[src/rtl/cpu_mem_pkg.sv]
// Shared encodings for the memory-port arbiter: FSM states, address-mux selects, request kinds.
// Also holds the registered port-control bundle and the wait-counter width helper.
package cpu_mem_pkg;

    typedef enum logic [1:0] {
        IDLE    = 2'b00,
        RD_WAIT = 2'b01,
        WR      = 2'b10,
        DONE    = 2'b11
    } state_t;

    typedef enum logic [1:0] {
        K_IF = 2'b00,
        K_LD = 2'b01,
        K_ST = 2'b10
    } kind_t;

    localparam logic IORD_PC  = 1'b0;
    localparam logic IORD_ALU = 1'b1;

    typedef struct packed {
        logic iord;
        logic mem_w;
        logic ir_w;
        logic pc_adv_w;
        logic mdr_w;
        logic if_done;
        logic ld_done;
        logic st_done;
        logic busy;
    } port_ctl_t;

    function automatic int cnt_width(input int rd_lat, input int wr_lat);
        return $clog2(((rd_lat > wr_lat) ? rd_lat : wr_lat) + 1);
    endfunction

endpackage

[src/rtl/wait_counter.sv]
// Wait-state counter: clear wins over enable; hit is a combinational equality against the target.
// Registered count, no backpressure; the arbiter stops enabling once hit is seen.
module wait_counter
    import cpu_mem_pkg::*;
#(
    parameter int W = 2
) (
    input  logic         i_clk,
    input  logic         i_rst,
    input  logic         i_clear,
    input  logic         i_enable,
    input  logic [W-1:0] i_target,
    output logic         o_hit
);

    logic [W-1:0] r_count;

    always_ff @(posedge i_clk or posedge i_rst) begin
        if (i_rst) begin
            r_count <= '0;
        end else if (i_clear) begin
            r_count <= '0;
        end else if (i_enable) begin
            r_count <= r_count + W'(1);
        end
    end

    assign o_hit = (r_count == i_target);

    // Equality-only compare: stepping past all-ones would alias a small count.
    property p_no_wrap;
        @(posedge i_clk) disable iff (i_rst) !(i_enable && !i_clear && (&r_count));
    endproperty
    a_no_wrap: assert property (p_no_wrap);

endmodule

[src/rtl/mem_port_arbiter.sv]
// Arbitrates fetch/load/store onto the single memory port and inserts wait states (store > load > fetch).
// Reads take READ_LAT cycles, stores WRITE_LAT, plus one done cycle; requesters hold req until done.
module mem_port_arbiter
    import cpu_mem_pkg::*;
#(
    parameter int READ_LAT  = 3,
    parameter int WRITE_LAT = 1
) (
    input  logic clk,
    input  logic reset,
    input  logic if_req,
    input  logic ld_req,
    input  logic st_req,
    output logic iord,
    output logic mem_w,
    output logic ir_w,
    output logic pc_adv_w,
    output logic mdr_w,
    output logic if_done,
    output logic ld_done,
    output logic st_done,
    output logic busy
);

    localparam int CW = cnt_width(READ_LAT, WRITE_LAT);

    state_t        r_state, w_next_state;
    kind_t         r_kind, w_next_kind;
    port_ctl_t     r_out, w_out;
    logic          w_hit;
    logic          w_cnt_clear;
    logic          w_cnt_en;
    logic          w_any_req;
    logic [CW-1:0] w_target;

    assign w_any_req   = if_req | ld_req | st_req;
    assign w_target    = (r_kind == K_ST) ? CW'(WRITE_LAT) : CW'(READ_LAT);
    assign w_cnt_clear = (r_state == DONE);
    // Acceptance loads count 1; waiting states step until the target is reached.
    assign w_cnt_en    = ((r_state == IDLE) && w_any_req) ||
                         (((r_state == RD_WAIT) || (r_state == WR)) && !w_hit);

    wait_counter #(.W(CW)) u_wait_counter (
        .i_clk    (clk),
        .i_rst    (reset),
        .i_clear  (w_cnt_clear),
        .i_enable (w_cnt_en),
        .i_target (w_target),
        .o_hit    (w_hit)
    );

    always_ff @(posedge clk or posedge reset) begin
        if (reset) begin
            r_state <= IDLE;
            r_kind  <= K_IF;
        end else begin
            r_state <= w_next_state;
            r_kind  <= w_next_kind;
        end
    end

    always_comb begin
        w_next_state = r_state;
        w_next_kind  = r_kind;
        case (r_state)
            IDLE: begin
                if (st_req) begin
                    w_next_state = WR;
                    w_next_kind  = K_ST;
                end else if (ld_req) begin
                    w_next_state = RD_WAIT;
                    w_next_kind  = K_LD;
                end else if (if_req) begin
                    w_next_state = RD_WAIT;
                    w_next_kind  = K_IF;
                end
            end
            RD_WAIT, WR: begin
                if (w_hit) w_next_state = DONE;
            end
            DONE:    w_next_state = IDLE;
            default: w_next_state = IDLE;
        endcase
    end

    // Outputs are decoded from the next state so every control lands registered on the edge.
    always_comb begin
        w_out      = '0;
        w_out.iord = IORD_PC;
        case (w_next_state)
            RD_WAIT: w_out.iord = (w_next_kind == K_LD) ? IORD_ALU : IORD_PC;
            WR: begin
                w_out.iord  = IORD_ALU;
                w_out.mem_w = 1'b1;
            end
            DONE: begin
                w_out.iord     = (w_next_kind == K_IF) ? IORD_PC : IORD_ALU;
                w_out.ir_w     = (w_next_kind == K_IF);
                w_out.pc_adv_w = (w_next_kind == K_IF);
                w_out.if_done  = (w_next_kind == K_IF);
                w_out.mdr_w    = (w_next_kind == K_LD);
                w_out.ld_done  = (w_next_kind == K_LD);
                w_out.st_done  = (w_next_kind == K_ST);
            end
            default: ;
        endcase
        w_out.busy = (w_next_state != IDLE);
    end

    always_ff @(posedge clk or posedge reset) begin
        if (reset) r_out <= '0;
        else       r_out <= w_out;
    end

    assign iord     = r_out.iord;
    assign mem_w    = r_out.mem_w;
    assign ir_w     = r_out.ir_w;
    assign pc_adv_w = r_out.pc_adv_w;
    assign mdr_w    = r_out.mdr_w;
    assign if_done  = r_out.if_done;
    assign ld_done  = r_out.ld_done;
    assign st_done  = r_out.st_done;
    assign busy     = r_out.busy;

endmodule

[config.mk]
export PLATFORM = asap7
export DESIGN_NAME = mem_port_arbiter
export DESIGN_NICKNAME = d
export VERILOG_FILES = /design/src/rtl/cpu_mem_pkg.sv /design/src/rtl/wait_counter.sv /design/src/rtl/mem_port_arbiter.sv
export SDC_FILE = /design/constraint.sdc
export NUM_CORES = 1
export LEC_CHECK = 0
export ABC_AREA = 0
export ABC_CLOCK_PERIOD_IN_PS = 281
export BUFFER_PORTS_ARGS = -buffer_cell BUFx4_ASAP7_75t_R
export CAP_MARGIN = 20
export CORE_MARGIN = 1
export CORE_UTILIZATION = 55
export CORNER = TC
export CTS_BUF_LIST = BUFx8_ASAP7_75t_R
export DETAILED_ROUTE_END_ITERATION = 16
export PLACE_DENSITY = 0.79
export SETUP_SLACK_MARGIN = 15.0
export SLEW_MARGIN = 20
export SYNTH_ARGS = -nofsm -noshare
export SYNTH_HDL_FRONTEND = slang
export SYNTH_HIERARCHICAL = 1
export SYNTH_MINIMUM_KEEP_SIZE = 0
export SYNTH_SLANG_ARGS = --single-unit
[constraint.sdc]
# times in ps, capacitances in fF
create_clock -name clk -period 281 [get_ports clk]
set_input_delay 84.3 -clock clk [delete_from_list [all_inputs] [get_ports clk]]
set_output_delay 84.3 -clock clk [all_outputs]
set_load 1 [all_outputs]
==> impl_results.md, run 1 <==
- Clock root cell: BUFx8
- Worst slew pin tran: 79.9 ps
- Drt wl/cell: 1.18 um
- Crit. path cell count: 10
- VDD IR-drop max: 7.07 mV
- Synth-to-layout area growth: 35.0%
- Yosys warns: 33
- Crit-path leading delay family: simple AND/OR/NAND/NOR gates
- CP Launch Type: flip-flop
- Setup ws final: 14.3 ps
- R2R Path End: u_wait_counter/r_count[1]
- CTS tree: done
- CP max-delay cell: DFFASRHQNx1
- GRT Overall Usage: 5.63%
- Setup repair after global routing missed its margin: true
- WP data required: 308 ps
- Most frequent cells in the layout: 13 x INVx1, 13 x TIEHIx1, 13 x BUFx4
- Worst hold path type: input pin to async pin
- Register area share after synthesis: 45.9%
- WHS: 48.5 ps
- Die W: 6.24 um
- #FFs+latches synth: 12
- Critical path's largest stage delay: 60 ps
- Placement Setup Slack: 0.945 ps
- Setup TNS Final: 0 ps
- First-pass GRT wire length: 248 um
- Final period util: 94.9%
- Type of the worst setup path: flip-flop to flip-flop
- Via Count: 649
- FP Rows: 15
- Tot Pwr: 387 uW
- R2R Path Start: r_kind[1]
- CP bufs+invs: 3
- Total grt overflow: 0
- Die extent in y: 6.24 um
- Synth unique cells: 30
- IO Port Bufs: 13
- Max H-tree Level: 1
- TritonCTS Buffers: 3
- Multi-input logic area: 3.88 um2
- CTS Hold Bufs: 0
- Drt pass-1 iters: 2
- PwrDens: 28900 nW/um2
- Vias in the first global route: 627
- Worst skew pair latency: 43 ps
- Routed WL: 153 um
- Layout net count: 106
- Largest net degree at the start of global routing: 11
- Max Slew Vio Count: 0
- Syn Inst Count: 71
- DRT iter0 DRCs: 16
- Final Cell Area: 13.4 um2
- Gpl congestion: 0.480
- Origin of the worst setup path: r_kind[1]
- R2R Setup Slk: 14 ps
- Dpl hpwl: 122 um
- Final-report hold violation count: 0
- Worst-path clk slew: 12 ps
- Worst r2r path cells: 10
- Slew HR: 75.0%
- Post-route DRC violation count: 0
- Critical Path End Type: flip-flop
- Antenna-violating nets left: 0
- Clk buf depth: 2
- Layout cell share with drive strength beyond 1: 46.0%
- Lkg Pwr: 9.65 nW
- Crit-path cells: INVx1, NAND2x1, XOR2x2, AND2x4, INVx3, OA21x2, AO21x1, INVx2, OR3x1, AND3x2
- Syn Std Cell Area: 9.90 um2
- # diodes: 0
- Starting Density: 58.0%
- Outcome: finished clean
- Final setup vio count: 0
- Skew final: 1.17 ps
- Tmin final: 267 ps
- # fillers: 87
- F_max: 3750 MHz
- Placeable Area: 17.1 um2
- Die area: 39.0 um2
- I/O Pins: 14
- Syn avg cell area: 0.139 um2
- Critical path peak fanout: 3
- Vias/cell: 4.99
- Reg area: 4.55 um2
- Area after DPL: 12.5 um2
- Clk sink count: 12
- Arrival time worst endpoint: 293 ps
- Critical path endpoint: u_wait_counter/r_count[1]
- MaxCap Viol Count: 0
-- where the power goes --
group          internal (mW)  total (mW)  switching (mW)
clock network         0.0479      0.0659          0.0180
registers             0.0835       0.103          0.0193
logic                  0.125       0.218          0.0935
total                  0.256       0.387           0.131
-- kinds of logic (layout without fill, tap and decap cells) --
kind of cell	count (synthesis)	after routing	synth area share [%]
compound gates	14	14	18.0
xor+xnor	3	3	5.01
other cells	2	13	0.884
buf+inv	23	41	14.0
simple gates	17	17	16.2
flops	12	12	45.9
-- cell usage after synthesis --
| cell | instances | area (um2) |
|---|---|---|
| AND2x2 | 3 | 0.262 |
| AND4x1 | 1 | 0.102 |
| AND3x1 | 1 | 0.0875 |
| OA211x2 | 2 | 0.233 |
| BUFx4f | 1 | 0.117 |
| DFFASRHQNx1 | 12 | 4.55 |
| INVx1 | 15 | 0.656 |
| TIEHIx1 | 2 | 0.0875 |
| BUFx6f | 1 | 0.146 |
| NOR2x1 | 2 | 0.175 |
| AOI21x1 | 1 | 0.117 |
| BUFx2 | 3 | 0.219 |
| OR2x2 | 2 | 0.175 |
| AND2x4 | 1 | 0.146 |
| BUFx3 | 1 | 0.0875 |
| XOR2x2 | 2 | 0.321 |
| OR3x1 | 2 | 0.175 |
| XNOR2x1 | 1 | 0.175 |
| AND4x2 | 1 | 0.117 |
| AO31x2 | 1 | 0.233 |
| OAI22x1 | 1 | 0.146 |
| AO21x1 | 3 | 0.262 |
| OAI21x1 | 1 | 0.117 |
| NAND2x1 | 3 | 0.262 |
| INVx2 | 1 | 0.0583 |
| OA22x2 | 1 | 0.146 |
| OA31x2 | 1 | 0.219 |
| AND3x2 | 1 | 0.102 |
| OA21x2 | 3 | 0.306 |
| INVx5 | 1 | 0.102 |
-- state kept, by name (all words and copies together) (netlist names) --
name and flops:
busy 1, if_done 1, iord 1, ld_done 1, mem_w 1, r_kind 2
r_state 2, st_done 1, u_wait_counter/r_count 2
-- per-layer routing --
metal	wire (um)	vias up	global-route usage (%)
M7	0	-	0
M6	0	0	0
M5	9	0	3.92
M4	20	7	3.13
M3	73	30	10.8
M2	50	353	10.2
M1	-	259	-
-- how the worst min path moves through the flow --
stage,startpoint,endpoint,slack [ps],cells after the start
5_1_grt,reset,u_wait_counter/r_count[1],49,2
6_report,reset,u_wait_counter/r_count[1],49,2
3_5_place_dp,r_kind[0],r_kind[0],78,2
4_1_cts,reset,u_wait_counter/r_count[1],49,2
2_1_floorplan,r_kind[0],r_kind[0],64,1
3_3_place_gp,r_kind[0],r_kind[0],76,2
-- per-stage QoR --
step	cells	utilization [%]
2_1_floorplan	82	-
3_5_place_dp	124	73.0
3_3_place_gp	124	73.0
5_1_grt	130	78.4
6_report	130	78.4
4_1_cts	129	77.7
-- area by class of cell --
class	count	area share (%)
inverter	17	6.43
tap	30	6.54
timing repair buffer	20	14.5
clock buffer	4	5.23
multi-input combinational	34	29.0
sequential	12	34.0
tie	13	4.25
-- repair_timing --
item                                    CTS  global route
setup buffers                             1             1
endpoints found under the setup margin    2             4
pin swaps                                 4             3
endpoints found under the hold margin     0             0
resized for setup                         1             2
-- worst register-to-register path: stages, from the launching register on --
cell and delay, ps:
DFFASRHQNx1 60, INVx1 15, NAND2x1 11, XOR2x2 34
AND2x4 21, INVx3 7, OA21x2 22, AO21x1 25
INVx2 11, OR3x1 16, AND3x2 27
No activity file was read; power rests on OpenSTA's default activity.
==> inputs of run 2 (changes only) <==
BUFFER_PORTS_ARGS = not set   (was -buffer_cell BUFx4_ASAP7_75t_R)
DONT_BUFFER_PORTS = 1   (was not set)
PLACE_DENSITY = 0.72   (was 0.79)
==> run 2 against run 1 <==
  * Clock-buffer cell count unchanged
  * Power down 6.4%
  * Utilization shrank 7.4 points
  * Clock skew is 0.23 ps lower
==> impl_results.md, run 2 (same netlist as run 1, synthesis figures left out) <==
- Outcome: finished clean
- Arrival time worst endpoint: 290 ps (-4 ps)
- Sequential fraction of design power: 27.3% (+0.7 points)
- CTS tree: done
- # diodes: 0 (unchanged)
- Crit. path cell count: 10 (unchanged)
- Setup repair after global routing missed its margin: true
- TritonCTS Buffers: 3 (unchanged)
- Vias/cell: 4.89 (-2.1%)
- Slew HR: 74.3% (-0.70 points)
- Type of the worst setup path: flip-flop to flip-flop
- Setup TNS Final: 0 ps (unchanged)
- Clk sink count: 12 (unchanged)
- Post-route DRC violation count: 0 (unchanged)
- Final-report hold violation count: 0 (unchanged)
- Critical Path End Type: flip-flop
- CP bufs+invs: 3 (unchanged)
- Max Slew Vio Count: 0 (unchanged)
- CP Launch Type: flip-flop
- Cell mode on critical path: INVx2
- Multi-input logic area: 3.89 um2 (+0.38%)
- Critical path endpoint: u_wait_counter/r_count[1]
- Reg area: 4.55 um2 (unchanged)
- Crit-path leading delay family: simple AND/OR/NAND/NOR gates
- GRT Overall Usage: 5.01% (-0.62 points)
- Worst slew pin tran: 82.1 ps (+2.23 ps)
- Final period util: 94.2% (-0.67 points)
- Worst hold path type: input pin to async pin
- I/O Pins: 14 (unchanged)
- Antenna-violating nets left: 0 (unchanged)
- Switching power: 125 uW (-4.2%)
- R2R Setup Slk: 16 ps (+2 ps)
- Skew final: 0.939 ps (-0.233 ps)
- Vias in the first global route: 543 (-13%)
- Origin of the worst setup path: r_kind[1]
- Layout cell share with drive strength beyond 1: 39.1% (-6.9 points)
- Placeable Area: 17.1 um2 (unchanged)
- Critical path's largest stage delay: 60 ps (about the same)
- # fillers: 91 (+4.6%)
- Starting Density: 58.0% (unchanged)
- Routed WL: 139 um (-9.2%)
- Biggest registers after layout: r_kind (2), r_state (2), u_wait_counter/r_count (2)
- Worst skew pair latency: 42 ps (about the same)
- Layout net count: 93 (-12%)
- M3 routed WL: 70 um (-4.1%)
- Drt pass-1 iters: 1 (-1)
- Die W: 6.24 um (unchanged)
- Die extent in y: 6.24 um (unchanged)
- Via Count: 572 (-12%)
- Gpl congestion: 0.483 (+0.60%)
- VDD IR-drop max: 7.93 mV (+12%)
- Synth-to-layout area growth: 22.2%
- Max H-tree Level: 1 (unchanged)
- PwrDens: 29900 nW/um2 (+3.4%)
- R2R Path Start: r_kind[1]
- Most frequent cells in the layout: 13 x INVx1, 13 x TIEHIx1, 12 x DFFASRHQNx1
- DRT M2 WL: 47 um (-6.0%)
- Highest routed layer: M5
- F_max: 3780 MHz (+0.72%)
- Internal: 237 uW (-7.5%)
- Total grt overflow: 0 (unchanged)
- Post-layout util: 70.9% (-7.4 points)
- DRT iter0 DRCs: 0 (-16)
- IO Port Bufs: 0 (-13)
- Placed cell count: 111 (-10%)
- Clk buf depth: 2 (unchanged)
- Sw frac: 34.6% (+0.80 points)
- Drt wl/cell: 1.19 um (+0.94%)
- Worst-path clk slew: 11 ps (about the same)
- Final setup vio count: 0 (unchanged)
- CTS Hold Bufs: 0 (unchanged)
- R2R Path End: u_wait_counter/r_count[1]
- Worst r2r path cells: 10 (unchanged)
- M4 WL: 18 um (-10%)
- Combinational fraction of design power: 54.9% (-1.5 points)
- Post-route non-filler standard cell count: 117 (-10%)
- Dpl hpwl: 117 um (-3.9%)
- First-pass GRT wire length: 224 um (-9.7%)
- Lkg Pwr: 7.64 nW (-21%)
- Critical path peak fanout: 3 (unchanged)
- Die area: 39.0 um2 (unchanged)
- Tmin final: 265 ps (-1.89 ps)
- CP max-delay cell: DFFASRHQNx1
- WP data required: 306 ps (-2 ps)
- Largest net degree at the start of global routing: 11 (unchanged)
- MaxCap Viol Count: 0 (unchanged)
- FP Rows: 15 (unchanged)
- Tot Pwr: 362 uW (-6.4%)
- WHS: 23.3 ps (-25.2 ps)
- Clock root cell: BUFx8
- Clock power frac: 17.8% (+0.7 points)
- Crit-path cells: INVx1, NAND2x1, XOR2x2, AND2x4, INVx2, OA21x2, AO21x2, INVx2, OR3x1, AND3x2
run 2: power by group through the flow:
stage	Sequential [mW]	Clock (mW)	Combinational, mW
2_1_floorplan	0.0974	0	0.174
3_3_place_gp	0.0993	0	0.180
3_5_place_dp	0.100	0	0.182
4_1_cts	0.0990	0.0652	0.190
5_1_grt	0.100	0.0664	0.208
6_report	0.0990	0.0644	0.199
run 2: timing repair:
action	in CTS	in global routing
resized for setup	2	1
cloned	0	0
pin swaps	5	3
endpoints found under the setup margin	1	4
setup buffers	1	1
run 2: how the worst min path moves through the flow:
stage / cells past startpoint / startpoint / slack [ps] / end
floorplan: 1 / r_kind[0] / 64 / r_kind[0]
CTS: 1 / reset / 23 / u_wait_counter/r_count[1]
detailed placement: 1 / reset / 69 / u_wait_counter/r_count[1]
global placement: 1 / reset / 68 / u_wait_counter/r_count[1]
global route: 1 / reset / 23 / u_wait_counter/r_count[1]
finish: 1 / reset / 23 / u_wait_counter/r_count[1]
run 2: layout make-up:
type,instances,area share [%]
sequential,12,37.6
multi-input combinational,34,32.2
tap,30,7.23
inverter,17,6.99
clock buffer,4,5.78
timing repair buffer,7,5.54
tie,13,4.70
run 2: routing by layer:
| metal | GRT usage [%] | up-vias |
|---|---|---|
| M6 | 0 | 0 |
| M4 | 4.06 | 9 |
| M1 | - | 233 |
| M7 | 0 | - |
| M5 | 1.43 | 0 |
| M3 | 10.3 | 30 |
| M2 | 8.96 | 300 |
run 2: metrics by stage:
step | setup WS (ps) | cell area (um2)
floorplan | 15.1 | 10.4
global placement | 11.0 | 11.1
detailed placement | 5.16 | 11.1
CTS | 14.8 | 11.9
global route | 9.65 | 12.1
finish | 16.2 | 12.1
==> inputs of run 3 (changes only) <==
MAX_ROUTING_LAYER = M5   (was not set)
==> run 3 against run 2 <==
  * Fmax is 1.9% lower
  * Die area stayed put
  * Design area is 1.1% lower
  * Combinational power is 5% lower
  * Sequential power is 4% higher
  * Sequential share of layout area is 0.41 points higher
  * Non-clock buffer count is 1 lower
  * Via count is 5.8% higher
  * First-iteration DRC count stayed put
==> impl_results.md, run 3 (same netlist as run 1, synthesis figures left out) <==
- Worst-path clk slew: 12 ps (about the same)
- WP data required: 306 ps (about the same)
- Critical path peak fanout: 3 (unchanged)
- Final period util: 96.0% (+1.8 points)
- Setup repair after global routing missed its margin: true
- Starting Density: 58.0% (unchanged)
- VDD IR-drop max: 8.41 mV (+6.0%)
- DRT iter0 DRCs: 0 (unchanged)
- F_max: 3710 MHz (-1.9%)
- Worst skew pair latency: 43 ps (about the same)
- Worst slew pin tran: 85.6 ps (+3.46 ps)
- Vias/cell: 5.22 (+6.7%)
- Tot Pwr: 358 uW (-1.2%)
- Slew HR: 73.3% (-1.1 points)
- Clk sink count: 12 (unchanged)
- Routed WL: 143 um (+2.9%)
- Origin of the worst setup path: r_kind[1]
- CP Launch Type: flip-flop
- Type of the worst setup path: flip-flop to flip-flop
- Tmin final: 270 ps (+5.04 ps)
- CTS Hold Bufs: 0 (unchanged)
- M2 Track Usage GR: 10.2% (+1.2 points)
- Biggest registers after layout: r_kind (2), r_state (2), u_wait_counter/r_count (2)
- Antenna-violating nets left: 0 (unchanged)
- Arrival time worst endpoint: 295 ps (+5 ps)
- Post-route non-filler standard cell count: 116 (-0.85%)
- Worst hold path type: input pin to async pin
- I/O Pins: 14 (unchanged)
- Clock root cell: BUFx8
- GRT Overall Usage: 6.56% (+1.5 points)
- Setup ws final: 11.2 ps (-5.04 ps)
- First-pass GRT wire length: 225 um (+0.45%)
- Lkg Pwr: 7.47 nW (-2.2%)
- Critical Path End Type: flip-flop
- Most frequent cells in the layout: 13 x INVx1, 13 x TIEHIx1, 12 x DFFASRHQNx1
- Drt wl/cell: 1.23 um (+3.8%)
- Dpl hpwl: 108 um (-8.1%)
- GRT busiest layer: M2
- Layout cell share with drive strength beyond 1: 38.4% (-0.71 points)
- Final setup vio count: 0 (unchanged)
- # diodes: 0 (unchanged)
- Gpl congestion: 0.507 (+5.0%)
- Skew final: 1.41 ps (+0.473 ps)
- M3 usage: 9.56% (-0.71 points)
- CTS tree: done
- Placed cell count: 109 (-1.8%)
- Die extent in y: 6.24 um (unchanged)
- Max Slew Vio Count: 0 (unchanged)
- FP Rows: 15 (unchanged)
- Placement Setup Slack: 4.88 ps (-0.277 ps)
- R2R Path Start: r_kind[1]
- Post-route DRC violation count: 0 (unchanged)
- Die W: 6.24 um (unchanged)
- Final-report hold violation count: 0 (unchanged)
- Placeable Area: 17.1 um2 (unchanged)
- Synth-to-layout area growth: 20.9%
- Largest net degree at the start of global routing: 11 (unchanged)
- PwrDens: 29900 nW/um2 (-0.16%)
- Total grt overflow: 0 (unchanged)
- Die area: 39.0 um2 (unchanged)
- Drt pass-1 iters: 1 (unchanged)
- Clk buf depth: 2 (unchanged)
- M4 Usage GRT: 3.13% (-0.93 points)
- Outcome: finished clean
- Via Count: 605 (+5.8%)
- Vias in the first global route: 524 (-3.5%)
- Layout net count: 92 (-1.1%)
- TritonCTS Buffers: 3 (unchanged)
- IO Port Bufs: 0 (unchanged)
- MaxCap Viol Count: 0 (unchanged)
- Setup TNS Final: 0 ps (unchanged)
- Max H-tree Level: 1 (unchanged)
## run 3: worst max-delay path: stages (launching register included)
cell,delay (ps)
DFFASRHQNx1,60
INVx1,15
NAND2x1,11
XOR2x2,34
AND2x4,21
INVx3,8
OA21x2,23
AO21x2,26
INVx2,10
OR3x1,16
AND3x2,27
## run 3: path summary, 6_finish.rpt
| kind | to | slack (ps) | depth (start not counted) |
|---|---|---|---|
| worst max register to register | u_wait_counter/r_count[1] | 11 | 10 |
| max in group asynchronous | r_kind[0] | 220 | 1 |
| min in group clk | r_kind[0] | 54 | 2 |
| worst min-delay path | u_wait_counter/r_count[0] | 23 | 1 |
| worst min register to register | r_kind[0] | 83 | 2 |
| worst max-delay path | u_wait_counter/r_count[1] | 11 | 10 |
## run 3: cell type report
cell class              count  area [um2]
fillers                    89        5.09
inverters                  17       0.860
clock buffers               4       0.700
tie cells                  13       0.569
well taps                  30       0.875
flip-flops and latches     12        4.55
multi-input cells          34        3.89
repair buffers              6       0.525
## run 3: routing by layer
layer  vias to the layer above  share of wire (%)  wire length (um)
M1                         230                  -                 -
M2                         332                 33                47
M3                          33                 50                72
M4                          10                 13                18
M5                           0                3.5                 5
M6                           0                  0                 0
M7                           -                  0                 0
## run 3: repair_timing
item	4_1_cts	5_1_grt
pin swaps	3	1
endpoints found under the setup margin	1	4
setup buffers	2	1
gates resized for setup	2	2
## run 3: power by group
group / total (mW) / leakage, nW / switching [mW] / internal, mW
clock network: 0.0651 / 0.955 / 0.0172 / 0.0479
registers: 0.103 / 2.01 / 0.0192 / 0.0835
logic: 0.190 / 4.51 / 0.0899 / 0.0998
total: 0.358 / 7.47 / 0.126 / 0.231
## run 3: through the flow
stage,util [%],instance area [um2],hold slack (ps)
floorplan,-,10.4,63.6
global placement,64.2,10.9,68.5
detailed placement,64.2,10.9,68.8
CTS,69.5,11.9,22.8
global route,70.2,12.0,23.0
finish,70.2,12.0,23.0
